`src/rtl/kfpga_config_pkg.sv`:
```
// Shared definitions for the configuration loader and the IO tiles it feeds.
package kfpga_config_pkg;

  // Loader FSM states.
  typedef enum logic [1:0] {
    StIdle = 2'd0,
    StLoad = 2'd1,
    StDone = 2'd2
  } config_state_e;

  // IO tile configuration field offsets within one tile's slice of config_out.
  localparam int unsigned TileCfgWidth = 4;
  localparam int unsigned MuxIc0Off    = 0;
  localparam int unsigned MuxIc1Off    = 1;
  localparam int unsigned MuxIo0Off    = 2;
  localparam int unsigned MuxIo1Off    = 3;

  // Ceiling of log2; clog2(1) = 0.
  function automatic int unsigned clog2(input int unsigned v);
    int unsigned r;
    r = 0;
    while ((64'd1 << r) < 64'(v)) begin
      r++;
    end
    return r;
  endfunction

  // Integer division rounded up.
  function automatic int unsigned ceil_div(input int unsigned a, input int unsigned b);
    return (a + b - 1) / b;
  endfunction

endpackage

```
`src/rtl/config_loader.sv`:
```
// Loads the configuration bitstream word by word into a shadow register and
// commits it to config_out atomically once the final word has arrived.
module config_loader
  import kfpga_config_pkg::*;
#(
  parameter int unsigned CONFIG_WIDTH = 16,
  parameter int unsigned WORD_WIDTH   = 4
) (
  input  logic                    clock,
  input  logic                    reset,
  input  logic                    config_start,
  input  logic [WORD_WIDTH-1:0]   data_in,
  input  logic                    data_in_valid,
  output logic                    data_in_ready,
  output logic [CONFIG_WIDTH-1:0] config_out,
  output logic                    config_loaded,
  output logic                    config_busy
);

  localparam int unsigned NumWords = ceil_div(CONFIG_WIDTH, WORD_WIDTH);
  localparam int unsigned CntW     = clog2(NumWords + 1);
  localparam int unsigned ShadowW  = NumWords * WORD_WIDTH;
  localparam logic [CntW-1:0] LastCnt = CntW'(NumWords - 1);

  config_state_e         state_q, state_d;
  logic [ShadowW-1:0]    shadow_q, shadow_d;
  logic [CntW-1:0]       word_count_q, word_count_d;
  logic [CONFIG_WIDTH-1:0] config_out_q, config_out_d;
  logic                  loaded_q, loaded_d;
  logic                  ready_q;
  logic                  accept;

  assign accept        = data_in_valid && ready_q;
  assign data_in_ready = ready_q;
  assign config_busy   = ready_q;
  assign config_out    = config_out_q;
  assign config_loaded = loaded_q;

  // Next-state: FSM, shadow fill, word counter and commit.
  always_comb begin
    state_d      = state_q;
    shadow_d     = shadow_q;
    word_count_d = word_count_q;
    config_out_d = config_out_q;
    loaded_d     = loaded_q;
    unique case (state_q)
      StIdle: begin
        if (config_start) begin
          state_d      = StLoad;
          shadow_d     = '0;
          word_count_d = '0;
        end
      end
      StLoad: begin
        // A restart wins over a word accepted in the same cycle.
        if (config_start) begin
          shadow_d     = '0;
          word_count_d = '0;
        end else if (accept) begin
          for (int unsigned w = 0; w < NumWords; w++) begin
            if (word_count_q == CntW'(w)) begin
              shadow_d[w*WORD_WIDTH +: WORD_WIDTH] = data_in;
            end
          end
          word_count_d = word_count_q + 1'b1;
          if (word_count_q == LastCnt) begin
            // Bits beyond CONFIG_WIDTH in the final word are dropped here.
            config_out_d = shadow_d[CONFIG_WIDTH-1:0];
            loaded_d     = 1'b1;
            state_d      = StDone;
          end
        end
      end
      StDone: begin
        if (config_start) begin
          state_d      = StLoad;
          loaded_d     = 1'b0;
          shadow_d     = '0;
          word_count_d = '0;
        end
      end
      default: begin
        state_d = StIdle;
      end
    endcase
  end

  // State registers with synchronous reset; ready/busy registered from next state.
  always_ff @(posedge clock) begin
    if (reset) begin
      state_q      <= StIdle;
      shadow_q     <= '0;
      word_count_q <= '0;
      config_out_q <= '0;
      loaded_q     <= 1'b0;
      ready_q      <= 1'b0;
    end else begin
      state_q      <= state_d;
      shadow_q     <= shadow_d;
      word_count_q <= word_count_d;
      config_out_q <= config_out_d;
      loaded_q     <= loaded_d;
      ready_q      <= (state_d == StLoad);
    end
  end

endmodule

```
`config.mk`:
```
export PLATFORM = asap7
export DESIGN_NAME = config_loader
export DESIGN_NICKNAME = d
export VERILOG_FILES = /design/src/rtl/kfpga_config_pkg.sv /design/src/rtl/config_loader.sv
export SDC_FILE = /design/constraint.sdc
export NUM_CORES = 1
export LEC_CHECK = 0
export ABC_AREA = 0
export BUFFER_PORTS_ARGS = -buffer_cell BUFx2_ASAP7_75t_R
export CAP_MARGIN = 0
export CORE_MARGIN = 1.5
export CORE_UTILIZATION = 55
export CORNER = BC
export DETAILED_ROUTE_END_ITERATION = 16
export PLACE_DENSITY = 0.78
export SLEW_MARGIN = 30
export SYNTH_ARGS = -nofsm -noshare
export SYNTH_HDL_FRONTEND = slang
export SYNTH_SLANG_ARGS = --single-unit
```
`constraint.sdc`:
```
# times in ps, capacitances in fF
create_clock -name clock -period 470 [get_ports clock]
set_input_delay 94 -clock clock [delete_from_list [all_inputs] [get_ports clock]]
set_output_delay 94 -clock clock [all_outputs]
set_load 5 [all_outputs]
```
== After elaboration in Yosys (flattened, before gate mapping) ==
Index checks and enable logic that the tools add are counted.

* Flip-flop bits (word level): 39
* Bits of input ports: 8
* Output and inout port bits: 19
* Word-level logic and storage cells: 51

* $add $sub $neg: 1
* Equality and inequality tests: 12
* Mux-type cells: 22
* Bitwise logic cells: 1
* Reductions and logical operators: 9

{| class="wikitable"
|+ Operators by type and width
! kind !! number
|-
| 16-bit 2-to-1 mux || 3
|-
| 16-bit case mux with 2 select lines || 1
|-
| 4-bit 2-to-1 mux || 4
|-
| 3-bit 2-to-1 mux || 3
|-
| 2-bit 2-to-1 mux || 4
|-
| 2-bit != test, second input constant || 4
|-
| 3-bit by 2-bit equality test with 1-bit output, second input constant || 2
|-
| 3-bit case mux with 2 select lines || 1
|-
| 5-bit AND reduction || 1
|-
| 2-bit by 1-bit equality test with 1-bit output, second input constant || 2
|-
| 1-bit 2-to-1 mux || 4
|-
| 2-bit case mux with 2 select lines || 1
|-
| 4-bit AND reduction || 1
|-
| 2-bit nonzero test || 2
|-
| 3-bit by 1-bit adder with 3-bit output, second input constant || 1
|-
| 3-bit by 1-bit equality test with 1-bit output, second input constant || 1
|-
| 3-bit zero test || 1
|-
| 3-bit != test, second input constant || 1
|-
| 3-bit AND reduction || 1
|-
| 2-bit equality test, second input constant || 1
|-
| 2-bit zero test || 1
|-
| 2-bit by 1-bit != test with 1-bit output, second input constant || 1
|-
| 1-bit case mux with 2 select lines || 1
|-
| 2-bit OR reduction || 1
|-
| 2 further kinds || 2
|}

== Depth between registers and ports, before layout ==
* Word-level depth: 6
* Gate-level depth with buffers: 6
* Depth with buffers taken out: 4

== Worst setup path after synthesis ==
OpenSTA, ideal clock, no wires.

* Kind: input port to flip-flop
* From: in reset
* To: reg word_count_q[2]
* Setup time: 14.9 ps
* Arrival time: 180.5 ps
* Required time: 455.1 ps
* Setup slack: 274.6 ps
* Cell stages on the path: 5
* Buffers on the path: 2
* Path through: BUFx2 > OR3x1 > BUFx3 > AO21x1 > OAI21x1

{| class="wikitable"
|+ RTL lines
! what !! RTL line !! source
|-
| start: declaration || config_loader.sv:10 || <nowiki>input logic reset,</nowiki>
|-
| end signal: assignment || config_loader.sv:100 || <nowiki>word_count_q <= word_count_d;</nowiki>
|-
| end: declaration || config_loader.sv:27 || <nowiki>logic [CntW-1:0] word_count_q, word_count_d;</nowiki>
|}

== Worst setup path in the final report ==
* From: reg ready_q, in the netlist config_busy
* To: out data_in_ready

{| class="wikitable"
|+ RTL lines
! what !! RTL line !! source
|-
| start: declaration || config_loader.sv:30 || <nowiki>logic ready_q;</nowiki>
|-
| start signal: assignment || config_loader.sv:103 || <nowiki>ready_q <= (state_d == StLoad);</nowiki>
|-
| end: declaration || config_loader.sv:14 || <nowiki>output logic data_in_ready,</nowiki>
|}

No word-level cell between the ends.

==> summary.md <==
| Metric | Value |
|---|---|
| Mapped Area | `25.0 µm²` |
| Synth cell types | `29` |
| M2 wire length | `184 µm` |
| Largest family of logic cells by synthesized area | `compound AO/OA/AOI/OAI gates` |
| Final WS setup | `between 200 and 250 ps` |
| Antenna viol nets, final | `0` |
| Cell count after synthesis | `approximately 180` |
| # fillers | `233` |
| Dpl ws | `217 ps` |
| PortBufs | `26` |
| Core Region | `between 40 and 50 µm²` |
| DRT Wirelength | `roughly 430 µm` |
| Worst-path cell chain | `INVx4 > BUFx2` |
| Vias per inst | `~6.6` |
| I/O pin count | `27` |
| Setup crit end kind | `primary output` |
| Maximum vdd drop | `0.00203 V` |
| Final Max Tran Viols | `0` |
| CTS clk-pin slew, worst paths | `25 ps` |
| Total track usage | `5.76%` |
| Worst-path fanout max | `6` |
| Syn nets | `192` |
| Post-synthesis adder-cell area fraction | `0%` |
| Post-synthesis simple-gate area fraction | `between 10% and 20%` |
| Clock Latency Late Sink | `between 30 and 40 ps` |
| Post-CTS Hold Buffers | `0` |
| Hold slack final | `39.3 ps` |
| Placed instance count | `about 240` |
| Startpoint types | `flip-flop` |
| R2r worst-path depth | `4` |
| Fin util | `63.7%` |
| Delay-heaviest family, CP | `flip-flops` |
| Final non-filler cell total | `251` |
| Row cnt | `24` |
| First-pass GRT wire length | `732 µm` |
| Leak | `15.9 nW` |
| Grt ovf | `0` |
| Area of the multi-input gates | `11.9 µm²` |
| Sequential area share after synthesis | `between 30% and 40%` |
| XOR/XNOR share of the synthesized area | `0%` |
| Final Hold Vio Count | `0` |
| Synthesis Warnings | `1` |
| Fin crit period | `roughly 230 ps` |
| Wire length per cell | `around 1.7 µm` |
| Pwr/cell area | `8200 nW/µm²` |
| Residual DRC | `0` |
| Arr. time, crit path | `133 ps` |
| Synthesized area per cell | `0.136 µm²` |
| Area Overhead vs Synth | `10.7%` |
| Setup tns final | `0 ps` |
| Async set-reset flop share out of synthesis | `0%` |
| Slowest CP cell | `DFFHQNx1` |
| M3 wire len | `a little over 200 µm` |
| CTS sink count | `34` |
| Slew @ Worst Pin | `about 120 ps` |
| Final period utilization | `48.2%` |
| Initial drt markers | `46` |
| Die H | `9.74 µm` |
| FMAX | `around 4400 MHz` |
| Post-synthesis compound-gate area fraction | `a little over 30%` |
| Die X | `approximately 10 µm` |
| M4 Routed Length | `33 µm` |
| Antenna fix cells | `0` |
| Worst clock skew | `3.27 ps` |
| Top_reg_cell synth | `DFFHQNx1` |
| Register area | `9.91 µm²` |
| PostCTS Resize Cnt | `0` |
| H-tree Lvls | `2` |
| CTS tree | `built` |
| DP Wirelength | `333 µm` |
| Critical Path Max Stage Delay | `59 ps` |
| Cts bufs inserted | `5` |
| Pin count of the biggest net entering global routing | `19` |
| Initial core utilization | `between 50% and 60%` |
| Post-synthesis register bit count | `34` |
| MaxCap Viol Count | `0` |
| Die ar. | `94.8 µm²` |
| Drt pass-1 iters | `2` |
| CP bufs+invs | `2` |
| Hold Path Depth | `1` |
| Commonest non-fill, non-tap cell in the layout | `DFFHQNx1` |
| Clock Path Buffers | `2` |
| Vias post-DR | `1661` |
| Share of post-route cells with drive strength above 1 | `between 30% and 40%` |
| Slew Limit Headroom | `62.4%` |
| # Post-CTS Setup Buffers | `0` |
| Finish-stage setup viols | `0` |
| Hold Crit Class | `flip-flop to flip-flop` |
| RSZ-0062 raised after global routing | `false` |
| Critical Path Stages | `2` |
| Status | `finished, final reports clean` |
| Number of global-route vias before repair | `1519` |
| Worst Path Required | `376 ps` |
| Fin nets | `210` |
| RePlAce Congestion | `0.493` |
| Most frequent cells in the layout | `DFFHQNx1 (34), BUFx2 (31), INVx1 (30)` |
| Root buffer cell | `BUFx2` |
| Crit Path Class | `flip-flop to primary output` |
==> where the power goes <==
group          internal [W]  leakage [nW]  switching [W]
clock             0.0000619         0.989      0.0000392
sequential         0.000109          5.60     0.00000129
combinational    0.00000513          9.33      0.0000100
==> worst paths after layout <==
path / from / endpoint / slack, ps
worst min register to register: shadow_q[4] / shadow_q[4] / 39
worst max register to register: config_busy / word_count_q[2] / 264
worst min-delay path: shadow_q[4] / shadow_q[4] / 39
worst max-delay path: config_busy / data_in_ready / 243
==> synthesized netlist by cell type (2+ instances only) <==
master	number	area share, %
DFFHQNx1	34	40
NAND2x1	8	2.8
AO21x1	16	5.6
INVx1	30	5.3
AOI211x1	12	8.4
AOI21x1	4	1.9
BUFx2	8	2.3
OR2x2	2	0.70
AND5x1	4	1.9
OA21x2	9	3.7
NOR2x2	2	1.2
OR3x1	4	1.4
AND3x1	5	1.8
OA211x2	6	2.8
OAI22x1	12	7.0
AND4x1	9	3.7
BUFx12f	2	2.1
AND2x2	2	0.70
BUFx6f	4	2.3
NOR2x1	2	0.70
==> routing by layer <==
| metal | GRT usage [%] | vias to the layer above | share of wire (%) |
|---|---|---|---|
| M6 | 0 | 0 | 0 |
| M7 | 0 | - | 0 |
| M5 | 1.61 | 0 | 2.3 |
| M3 | 10.6 | 82 | 47 |
| M2 | 13.6 | 888 | 43 |
| M4 | 2.14 | 17 | 7.6 |
| M1 | - | 674 | - |
==> through the flow <==
| step | instance area [µm²] | total power [W] |
|---|---|---|
| 2_1_floorplan | 25.0 | 0.000129 |
| 3_3_place_gp | 26.5 | 0.000130 |
| 3_5_place_dp | 26.5 | 0.000130 |
| 4_1_cts | 27.6 | 0.000227 |
| 5_1_grt | 27.6 | 0.000232 |
| 6_report | 27.6 | 0.000227 |
==> kinds of logic after synthesis <==
kind of cell    count (synthesis)
compound gates                 61
buf+inv                        46
flops                          34
simple gates                   43
==> final cells by class <==
type	instances	area share [%]
Multi-Input combinational cell	104	43.0
Inverter	31	5.07
Tap cell	48	5.07
Timing Repair Buffer	26	6.86
Sequential cell	34	35.9
Clock buffer	8	4.17
==> state kept, by name (all words and copies together), names as in the netlist <==
name           cells
config_out        16
config_busy        1
state_q            1
config_loaded      1
word_count_q       3
shadow_q          12
Note: power is estimated with default switching activity, not from simulation.
